<file path="src/rtl/imem_loader_if.sv">
// Loader-facing bus: serial byte stream in, instruction-memory write port and CPU control out.
// The loader takes the slave modport; the byte source / system side takes the master modport.
interface imem_loader_if #(
    parameter int ADDR_W = 10
);
    logic [7:0]        rx_data;
    logic              rx_valid;
    logic              rx_ready;
    logic              reload;
    logic              im_we;
    logic [ADDR_W-1:0] im_addr;
    logic [31:0]       im_wdata;
    logic              cpu_reset;
    logic              load_done;
    logic              load_error;
    logic [ADDR_W:0]   words_loaded;

    modport master (
        output rx_data, rx_valid, reload,
        input  rx_ready, im_we, im_addr, im_wdata,
        input  cpu_reset, load_done, load_error, words_loaded
    );

    modport slave (
        input  rx_data, rx_valid, reload,
        output rx_ready, im_we, im_addr, im_wdata,
        output cpu_reset, load_done, load_error, words_loaded
    );
endinterface

</file>
<file path="src/rtl/imem_loader.sv">
// Boot loader: length-prefixed byte stream -> big-endian words in imem; im_we one cycle after each 4th byte.
// rx_ready is a registered state decode, so a stalled rx_valid simply parks the FSM.
module imem_loader #(
    parameter int ADDR_W    = 10,
    parameter int MAX_WORDS = 1024
) (
    input  logic         CLK,
    input  logic         Reset,
    imem_loader_if.slave bus
);
    typedef enum logic [2:0] {
        S_IDLE,
        S_LEN_HI,
        S_LEN_LO,
        S_DATA,
        S_CHECK,
        S_DONE,
        S_ERROR
    } state_t;

    localparam int          CNT_W = ADDR_W + 1;
    localparam logic [16:0] MAX_N = 17'(MAX_WORDS);

    state_t            state_q,      state_d;
    logic [7:0]        len_hi_q,     len_hi_d;
    logic [CNT_W-1:0]  len_q,        len_d;
    logic [1:0]        byte_cnt_q,   byte_cnt_d;
    logic [CNT_W-1:0]  word_cnt_q,   word_cnt_d;
    logic [7:0]        csum_q,       csum_d;
    logic [23:0]       asm_q,        asm_d;
    logic              rx_ready_q,   rx_ready_d;
    logic              im_we_q,      im_we_d;
    logic [ADDR_W-1:0] im_addr_q,    im_addr_d;
    logic [31:0]       im_wdata_q,   im_wdata_d;
    logic              cpu_reset_q,  cpu_reset_d;
    logic              load_done_q,  load_done_d;
    logic              load_error_q, load_error_d;

    logic        xfer;
    logic [15:0] len_in;
    logic        last_word;

    assign xfer      = bus.rx_valid && rx_ready_q;
    assign len_in    = {len_hi_q, bus.rx_data};
    assign last_word = (word_cnt_q + CNT_W'(1)) == len_q;

    always_comb begin
        state_d    = state_q;
        len_hi_d   = len_hi_q;
        len_d      = len_q;
        byte_cnt_d = byte_cnt_q;
        word_cnt_d = word_cnt_q;
        csum_d     = csum_q;
        asm_d      = asm_q;
        im_we_d    = 1'b0;
        im_addr_d  = im_addr_q;
        im_wdata_d = im_wdata_q;

        case (state_q)
            S_IDLE: state_d = S_LEN_HI;

            S_LEN_HI: begin
                if (xfer) begin
                    len_hi_d = bus.rx_data;
                    state_d  = S_LEN_LO;
                end
            end

            S_LEN_LO: begin
                if (xfer) begin
                    if ({1'b0, len_in} > MAX_N) begin
                        state_d = S_ERROR;
                    end else if (len_in == 16'd0) begin
                        state_d = S_CHECK;
                    end else begin
                        // Fits in CNT_W bits because it was bounded by MAX_WORDS above.
                        len_d   = len_in[CNT_W-1:0];
                        state_d = S_DATA;
                    end
                end
            end

            S_DATA: begin
                if (xfer) begin
                    csum_d     = csum_q ^ bus.rx_data;
                    byte_cnt_d = byte_cnt_q + 2'd1;
                    asm_d      = {asm_q[15:0], bus.rx_data};
                    if (byte_cnt_q == 2'd3) begin
                        im_we_d    = 1'b1;
                        im_addr_d  = word_cnt_q[ADDR_W-1:0];
                        im_wdata_d = {asm_q, bus.rx_data};
                        word_cnt_d = word_cnt_q + CNT_W'(1);
                        if (last_word) begin
                            state_d = S_CHECK;
                        end
                    end
                end
            end

            S_CHECK: begin
                if (xfer) begin
                    state_d = (bus.rx_data == csum_q) ? S_DONE : S_ERROR;
                end
            end

            S_DONE, S_ERROR: begin
                // Memory image and last im_addr/im_wdata are deliberately kept across a reload.
                if (bus.reload) begin
                    state_d    = S_LEN_HI;
                    len_hi_d   = '0;
                    len_d      = '0;
                    byte_cnt_d = '0;
                    word_cnt_d = '0;
                    csum_d     = '0;
                    asm_d      = '0;
                end
            end

            default: state_d = S_IDLE;
        endcase

        rx_ready_d   = (state_d == S_LEN_HI) || (state_d == S_LEN_LO) ||
                       (state_d == S_DATA)   || (state_d == S_CHECK);
        cpu_reset_d  = (state_d != S_DONE);
        load_done_d  = (state_d == S_DONE);
        load_error_d = (state_d == S_ERROR);
    end

    always_ff @(posedge CLK or posedge Reset) begin
        if (Reset) begin
            state_q      <= S_IDLE;
            len_hi_q     <= '0;
            len_q        <= '0;
            byte_cnt_q   <= '0;
            word_cnt_q   <= '0;
            csum_q       <= '0;
            asm_q        <= '0;
            rx_ready_q   <= 1'b0;
            im_we_q      <= 1'b0;
            im_addr_q    <= '0;
            im_wdata_q   <= '0;
            cpu_reset_q  <= 1'b1;
            load_done_q  <= 1'b0;
            load_error_q <= 1'b0;
        end else begin
            state_q      <= state_d;
            len_hi_q     <= len_hi_d;
            len_q        <= len_d;
            byte_cnt_q   <= byte_cnt_d;
            word_cnt_q   <= word_cnt_d;
            csum_q       <= csum_d;
            asm_q        <= asm_d;
            rx_ready_q   <= rx_ready_d;
            im_we_q      <= im_we_d;
            im_addr_q    <= im_addr_d;
            im_wdata_q   <= im_wdata_d;
            cpu_reset_q  <= cpu_reset_d;
            load_done_q  <= load_done_d;
            load_error_q <= load_error_d;
        end
    end

    assign bus.rx_ready     = rx_ready_q;
    assign bus.im_we        = im_we_q;
    assign bus.im_addr      = im_addr_q;
    assign bus.im_wdata     = im_wdata_q;
    assign bus.cpu_reset    = cpu_reset_q;
    assign bus.load_done    = load_done_q;
    assign bus.load_error   = load_error_q;
    assign bus.words_loaded = word_cnt_q;
endmodule

</file>
<file path="src/flat_wrapper.sv">
// flat-port wrapper written by rule: the top's interface ports become plain ports
module imem_loader_flat 
#(
    parameter int ADDR_W    = 10,
    parameter int MAX_WORDS = 1024
)
  (CLK, Reset, bus_rx_data, bus_rx_valid, bus_reload, bus_rx_ready, bus_im_we, bus_im_addr, bus_im_wdata, bus_cpu_reset, bus_load_done, bus_load_error, bus_words_loaded);
  imem_loader_if #(.ADDR_W(ADDR_W)) bus_i ();
  input  logic CLK;
  input  logic Reset;
  input wire logic [$bits(bus_i.rx_data)-1:0] bus_rx_data;
  input wire logic [$bits(bus_i.rx_valid)-1:0] bus_rx_valid;
  input wire logic [$bits(bus_i.reload)-1:0] bus_reload;
  output wire logic [$bits(bus_i.rx_ready)-1:0] bus_rx_ready;
  output wire logic [$bits(bus_i.im_we)-1:0] bus_im_we;
  output wire logic [$bits(bus_i.im_addr)-1:0] bus_im_addr;
  output wire logic [$bits(bus_i.im_wdata)-1:0] bus_im_wdata;
  output wire logic [$bits(bus_i.cpu_reset)-1:0] bus_cpu_reset;
  output wire logic [$bits(bus_i.load_done)-1:0] bus_load_done;
  output wire logic [$bits(bus_i.load_error)-1:0] bus_load_error;
  output wire logic [$bits(bus_i.words_loaded)-1:0] bus_words_loaded;
  assign bus_i.rx_data = bus_rx_data;
  assign bus_i.rx_valid = bus_rx_valid;
  assign bus_i.reload = bus_reload;
  assign bus_rx_ready = bus_i.rx_ready;
  assign bus_im_we = bus_i.im_we;
  assign bus_im_addr = bus_i.im_addr;
  assign bus_im_wdata = bus_i.im_wdata;
  assign bus_cpu_reset = bus_i.cpu_reset;
  assign bus_load_done = bus_i.load_done;
  assign bus_load_error = bus_i.load_error;
  assign bus_words_loaded = bus_i.words_loaded;
  imem_loader #(.ADDR_W(ADDR_W), .MAX_WORDS(MAX_WORDS)) u_core (.CLK(CLK), .Reset(Reset), .bus(bus_i));
endmodule
</file>
<file path="config.mk">
export PLATFORM = asap7
export DESIGN_NAME = imem_loader_flat
export DESIGN_NICKNAME = d
export VERILOG_FILES = /design/src/rtl/imem_loader_if.sv /design/src/rtl/imem_loader.sv /design/src/flat_wrapper.sv
export SDC_FILE = /design/constraint.sdc
export NUM_CORES = 1
export LEC_CHECK = 0
export BUFFER_PORTS_ARGS = -buffer_cell BUFx4_ASAP7_75t_R
export CORE_MARGIN = 3
export CORE_UTILIZATION = 55
export CORNER = WC
export DETAILED_ROUTE_END_ITERATION = 8
export PLACE_DENSITY = 0.77
export SLEW_MARGIN = 20
export SYNTH_ARGS = -nofsm -noshare
export SYNTH_HDL_FRONTEND = slang
export SYNTH_SLANG_ARGS = --single-unit
export TNS_END_PERCENT = 100
</file>
<file path="constraint.sdc">
# times in ps, capacitances in fF
create_clock -name CLK -period 930 [get_ports CLK]
set_input_delay 93 -clock CLK [delete_from_list [all_inputs] [get_ports CLK]]
set_output_delay 93 -clock CLK [all_outputs]
set_load 2 [all_outputs]
</file>
==> summary.md, run 1 <==
| Metric | Value |
|---|---|
| Max-cap viol count | 0 |
| Total Wirelength | 1630 µm |
| Die width | 18.2 µm |
| CP Data Arrival Time | approximately 730 ps |
| Reg2reg setup slack | 286 ps |
| Min setup slack post-route | 286 ps |
| Crit path required time | 1014 ps |
| Worst flop-to-flop path startpoint | u_core.bus.words_loaded[0] |
| Fin crit share | 0.692 |
| Clock Path Buffers | 2 |
| Worst Path Max Fanout | 10 |
| Synth top area cells | DFFASRHQNx1 (52%), OA21x2 (6.1%), INVx1 (4.6%), NAND2x1 (4.5%), XNOR2x2 (4.1%) |
| Core Area | 145 µm² |
| Largest net degree at the start of global routing | 74 |
| Synth Area per Inst | 0.154 µm² |
| Post-CTS Hold Buffers | 0 |
| Synth Cell Area | 82.4 µm² |
| Yosys top cell area share | 0.524 |
| Synthesis-to-layout area growth | 21.6% |
| Hold Vio Cnt, Final | 0 |
| Initial Util | 0.569 |
| First-pass DRT Iterations | 4 |
| Drt via density | 6.65 |
| # nets final | 722 |
| Vias in the first global route | 4,996 |
| Post-Synthesis Cells | 537 |
| Fraction of layout cells with a size suffix above 1 | 0.282 |
| Leak | 969 nW |
| TritonCTS Buffers | 17 |
| Row count | 44 |
| Drt drc | 0 |
| Antenna diode count | 0 |
| Hold_ws | 23.5 ps |
| Clk pin slew, worst setup/hold paths | between 20 and 25 ps |
| Netlist cell types | 36 |
| DRT iter0 DRCs | 154 |
| CP startpoint kind | register |
| Post_cts resized | 0 |
| RR Endpoint | u_core.bus.rx_ready |
| Critical path class | register to register |
| TritonCTS clock tree | built |
| Slew HR | 0.290 |
| Worst VDD drop | 1.69 mV |
| Register area share after synthesis | 0.524 |
| Max H-tree Level | 4 |
| Setup repair bufs after CTS | 0 |
| WHS Endpoint | u_core.len_hi_q[4] |
| Clk Latency, worst-skew pair | 122 ps |
| Status | finished clean |
| Root Buffer | BUFx4 |
| RSZ-0062 raised after global routing | no |
| Non-Filler Instances | ~800 |
| Seq cells post-synth | 114 |
| Min cycle time layout | 644 ps |
| Slew @ Worst Pin | between 200 and 250 ps |
| Chip Height | ~18 µm |
| Hold crit path type | primary input to register |
| Post-Place Cells | 777 |
| Final Power | 0.584 mW |
| HP Start | bus_rx_data[4] |
| Fmax | roughly 1.6 GHz |
| Clock Sinks | 114 |
| Depth of the worst hold-timing path | 2 |
| Count of input and output buffers | ~70 |
| Largest area contributor in the netlist | DFFASRHQNx1 |
| Setup TNS Final | 0 ps |
| Commonest cells after routing, fill and taps aside | DFFASRHQNx1 (114), TIEHIx1 (114), INVx1 (86) |
| Worst-case reg-to-reg path depth | 7 |
| # setup viols final | 0 |
| Post-placement setup slack | ~300 ps |
| Die Area | 333 µm² |
| Via count | 5,393 |
| RD Place Congestion | 0.528 |
| Max Slew Vio Count | 0 |
| Num ports | 70 |
| Cell Pwr Density | 5830 nW/µm² |
| Grt ovf | 0 |
| Gr usage total | 0.0597 |
| First-pass GRT wire length | 2590 µm |
| Worst Skew | 7.70 ps |
| Antenna-violating nets left | 0 |
| Hpwl dp | 1180 µm |
| Syn. warnings | 1 |
| Average wire per standard cell | 2.01 µm |
| CP endpoint kind | register |
-- logic make-up (layout without fill, tap and decap cells) --
family | Yosys count | count (layout) | synth area share
AO/OA/AOI/OAI | 141 | 141 | 0.192
XOR/XNOR | 27 | 27 | 0.0529
adder cells (fa/ha/maj) | 1 | 1 | 0.00159
buffers and inverters | 124 | 197 | 0.0835
flip-flops | 114 | 114 | 0.524
other | 1 | 114 | 0.000531
AND/OR/NAND/NOR | 129 | 129 | 0.145
-- routing by layer --
metal	routed length [µm]	part of all wire	global-route usage
M2	590	0.36	0.132
M4	161	0.099	0.0206
M6	0	0	0
M7	0	0	0
M5	32	0.020	0.0149
M3	843	0.52	0.122
-- through the flow --
step	cell area [µm²]	util
final	100	0.691
after global routing	100	0.691
after floorplan	87.4	-
after global placement	94.6	0.652
after detailed placement	94.6	0.652
after CTS	99.7	0.687
-- cells in the mapped netlist, drive strengths merged --
cell and instances:
AND2 8, AND3 15, AND4 6, AND5 4, AO21 26, AO22 9, AO221 1, AO32 3
AOI21 3, AOI211 1, BUF 35, DFFASRHQN 114, INV 89, MAJ 1, NAND2 43, NOR2 12
NOR3 1, OA21 49, OAI21 27, OAI22 22, OR2 9, OR3 19, OR4 10, OR5 2
TIEHI 1, XNOR2 23, XOR2 4
-- cell type report --
type	instances	area, µm²
multi-input cells	298	32.3
tie cells	114	4.99
fillers	728	44.7
well taps	88	2.57
flip-flops and latches	114	43.2
inverters	89	3.99
clock inverters	10	0.889
repair buffers	76	8.09
clock buffers	22	4.20
-- how the worst max path moves through the flow --
stage	end	slack, ps	from
2_1_floorplan	u_core.bus.cpu_reset	143	Reset
3_5_place_dp	u_core.bus.rx_ready	299	u_core.bus.words_loaded[0]
4_1_cts	u_core.bus.rx_ready	293	u_core.bus.words_loaded[0]
5_1_grt	u_core.bus.rx_ready	276	u_core.bus.words_loaded[0]
6_report	u_core.bus.rx_ready	286	u_core.bus.words_loaded[0]
3_3_place_gp	u_core.bus.rx_ready	306	u_core.bus.words_loaded[0]
-- worst max-delay path: stages, from the launching register on --
cell	delay, ps
DFFASRHQNx1	141
OR4x1	119
OR3x1	67
XNOR2x2	47
AND5x1	68
AND4x1	50
AO21x1	63
XNOR2x1	49
-- registers in the layout, indices dropped and copies added (netlist names) --
register and count:
u_core.bus.rx_ready 1, u_core.bus.im_addr 10, u_core.bus.im_wdata 32, u_core.bus.words_loaded 11
u_core.state_q 3, u_core.asm_q 24, u_core.byte_cnt_q 2, u_core.bus.load_error 1
u_core.bus.cpu_reset 1, u_core.len_hi_q 8, u_core.bus.im_we 1, u_core.csum_q 8
u_core.bus.load_done 1, u_core.len_q 11
-- power breakdown --
part	total (mW)	switching, mW	internal, mW
Combinational	0.237	0.107	0.130
Clock	0.127	0.0497	0.0770
Sequential	0.220	0.0404	0.180
Total	0.584	0.197	0.387
Power figures use the tool's default switching activity.
==> run 2, diff against run 1 <==
--- a/config.mk
+++ b/config.mk
@@ -7,10 +7,10 @@
 export LEC_CHECK = 0
 export BUFFER_PORTS_ARGS = -buffer_cell BUFx4_ASAP7_75t_R
 export CORE_MARGIN = 3
-export CORE_UTILIZATION = 55
+export CORE_UTILIZATION = 53
 export CORNER = WC
 export DETAILED_ROUTE_END_ITERATION = 8
-export PLACE_DENSITY = 0.77
+export PLACE_DENSITY = 0.78
 export SLEW_MARGIN = 20
 export SYNTH_ARGS = -nofsm -noshare
 export SYNTH_HDL_FRONTEND = slang
==> constraint.sdc (replaced) <==
# times in ps, capacitances in fF
create_clock -name CLK -period 520 [get_ports CLK]
set_input_delay 52 -clock CLK [delete_from_list [all_inputs] [get_ports CLK]]
set_output_delay 52 -clock CLK [all_outputs]
set_load 2 [all_outputs]
==> run 2 against run 1 <==
Against the previous run:
- the run now ends with setup timing unresolved
- power up 81%
- critical endpoint unchanged
- clock skew down 0.34 ps
- hold slack worse by 15 ps
- largest cell class unchanged
- clock power up 74%
- routed wire length up 3.7%
- first-iteration DRC count up 5.8%
- final area up 3.0%
- highest routed layer unchanged
- die area up 2.5%
- final cell count up 4.7%
==> summary.md, run 2 (same netlist as run 1, synthesis figures left out) <==
| Metric | Value |
|---|---|
| RSZ-0062 raised after global routing | yes (was no) |
| Worst Skew | 7.36 ps (was 7.70 ps) |
| Final Power | 1.06 mW (was 0.584 mW) |
| Clock Path Buffers | 2 (unchanged) |
| Hpwl dp | 1220 µm (was 1180 µm) |
| Fmax | 1.91 GHz (was 1.55 GHz) |
| Max Slew Vio Count | 0 (unchanged) |
| First-pass DRT Iterations | 4 (unchanged) |
| P_sw | 0.353 mW (was 0.197 mW) |
| Slowest-stage cell, CP | OR4x2 (was DFFASRHQNx1) |
| Min setup slack post-route | -4.03 ps (was 286 ps) |
| Max-cap viol count | 0 (unchanged) |
| Status | complete, but fails checks (was finished clean) |
| Die Area | 341 µm² (was 333 µm²) |
| Largest stage delay on the critical path | 95 ps (was 141 ps) |
| Failing checks | setup timing |
| Gate power share | 0.430 (was 0.406) |
| Clock Sinks | 114 (unchanged) |
| Setup TNS Final | -6.16 ps (was 0 ps) |
| Worst VDD drop | 2.79 mV (was 1.69 mV) |
| Register area | 43.2 µm² (unchanged) |
| Max H-tree Level | 4 (unchanged) |
| Hold crit path type | primary input to register (unchanged) |
| # setup viols final | 3 (was 0) |
| Count of input and output buffers | 69 (unchanged) |
| Largest net degree at the start of global routing | 79 (was 74) |
| Antenna diode count | 0 (unchanged) |
| Pint | 0.706 mW (was 0.387 mW) |
| Chip Height | 18.5 µm (was 18.2 µm) |
| Antenna-violating nets left | 0 (unchanged) |
| Share of power burned in registers | 0.361 (was 0.377) |
| Hold_ws | 8.86 ps (was 23.5 ps) |
| CP endpoint kind | register (unchanged) |
| Row count | 45 (was 44) |
| Initial Util | 0.546 (was 0.569) |
| Synthesis-to-layout area growth | 25.2% (was 21.6%) |
| Slew HR | 0.235 (was 0.290) |
| Commonest cells after routing, fill and taps aside | DFFASRHQNx1 (114), TIEHIx1 (114), INVx1 (86) (unchanged) |
| Gr usage total | 0.0610 (was 0.0597) |
| # nets final | 759 (was 722) |
| Die width | 18.5 µm (was 18.2 µm) |
| Slew @ Worst Pin | 245 ps (was 227 ps) |
| Via count | 5,634 (was 5,393) |
| Largest register FFs | 32 (unchanged) |
| Crit-path cells | OR4x2 -> OR3x1 -> XNOR2x2 -> AND5x2 -> AND4x1 -> AO21x2 -> XNOR2x1 (was OR4x1 -> OR3x1 -> XNOR2x2 -> AND5x1 -> AND4x1 -> AO21x1 -> XNOR2x1) |
| Crit path required time | 606 ps (was 1014 ps) |
| Placed Instance Area | 96.9 µm² (was 94.6 µm²) |
| TritonCTS clock tree | built (unchanged) |
| Leak | 1030 nW (was 969 nW) |
| Num ports | 70 (unchanged) |
| Vias in the first global route | 5,199 (was 4,996) |
| Sw Ratio | 0.333 (was 0.337) |
| Drt drc | 0 (unchanged) |
| DRT iter0 DRCs | 163 (was 154) |
| Clk Latency, worst-skew pair | 122 ps (about the same) |
| Cell Pwr Density | 10,300 nW/µm² (was 5830 nW/µm²) |
| RD Place Congestion | 0.553 (was 0.528) |
| Core Area | 151 µm² (was 145 µm²) |
| # fillers | 726 (was 728) |
| Final Cell Area | 103 µm² (was 100 µm²) |
| Multi-input logic area | 32.7 µm² (was 32.3 µm²) |
| Critical path class | register to register (unchanged) |
| CP startpoint kind | register (unchanged) |
| Worst Path Max Fanout | 6 (was 10) |
| Grt ovf | 0 (unchanged) |
| Drt via density | 6.64 (was 6.65) |
| Min cycle time layout | 524 ps (was 644 ps) |
| Fin crit share | 1.01 (was 0.692) |
| Post-Place Cells | 807 (was 777) |
| Clk pin slew, worst setup/hold paths | 20 ps (was 22 ps) |
| Average wire per standard cell | 1.99 µm (was 2.01 µm) |
| Clock power share | 0.209 (was 0.217) |
| Hold Vio Cnt, Final | 0 (unchanged) |
| Total Wirelength | 1690 µm (was 1630 µm) |
| Non-Filler Instances | 849 (was 811) |
| Fraction of layout cells with a size suffix above 1 | 0.321 (was 0.282) |
| TritonCTS Buffers | 17 (unchanged) |
| First-pass GRT wire length | 2700 µm (was 2590 µm) |
| CP Data Arrival Time | 610 ps (was 728 ps) |
| Root Buffer | BUFx4 (unchanged) |
[run 2: layout make-up]
class / instances / area share
Clock buffer: 24 / 0.0424
Timing Repair Buffer: 113 / 0.104
Sequential cell: 114 / 0.419
Tie cell: 114 / 0.0483
Inverter: 89 / 0.0388
Multi-Input combinational cell: 298 / 0.317
Tap cell: 90 / 0.0254
Clock inverter: 7 / 0.00551
[run 2: repair_timing]
item                                    in CTS  in global routing
endpoints found under the setup margin       4                 37
hold endpoints to repair                    38                  0
hold buffers                                 6                  0
setup buffers                                4                  1
cloned                                       0                  0
resized for setup                            8                  1
pin swaps                                    4                  3
[run 2: per-layer routing]
layer  wire, µm  vias to the layer above  track usage
M1            -                     2066            -
M2          613                     3160        0.130
M3          867                      348        0.127
M4          160                       60       0.0239
M5           46                        0       0.0147
M6            0                        0            0
M7            0                        -            0
[run 2: path summary, 6_finish.rpt]
check / cells after the start / end / slack (ps) / from
setup / recovery: 7 / u_core.bus.rx_ready / -4 / u_core.bus.words_loaded[3]
hold / removal: 4 / u_core.csum_q[4] / 9 / bus_rx_data[4]
setup reg to reg: 7 / u_core.bus.rx_ready / -4 / u_core.bus.words_loaded[3]
hold reg to reg: 1 / u_core.len_q[8] / 80 / u_core.len_hi_q[0]
max in group asynchronous: 4 / u_core.csum_q[6] / 322 / Reset
min in group asynchronous: 3 / u_core.bus.im_addr[9] / 18 / Reset
[run 2: power groups by stage]
| stage | Combinational, mW | Clock, mW | Sequential (mW) |
|---|---|---|---|
| global route | 0.481 | 0.231 | 0.388 |
| detailed placement | 0.451 | 0 | 0.386 |
| CTS | 0.460 | 0.224 | 0.383 |
| finish | 0.456 | 0.221 | 0.383 |
| floorplan | 0.331 | 0 | 0.377 |
| global placement | 0.444 | 0 | 0.384 |
[run 2: worst max-delay path: cells and delay by family, from the launching register on]
family,cells,cell delay (ps)
AOI/OAI and AO/OA,1,45
xor gates and xnor gates,2,85
DFF,1,94
and+or+nand+nor,4,263
[run 2: through the flow]
step	worst slack, ps	util
3_3_place_gp	-20.3	0.642
3_5_place_dp	-29.4	0.642
2_1_floorplan	-22.9	-
6_report	-4.03	0.684
4_1_cts	-4.70	0.683
5_1_grt	-12.3	0.684
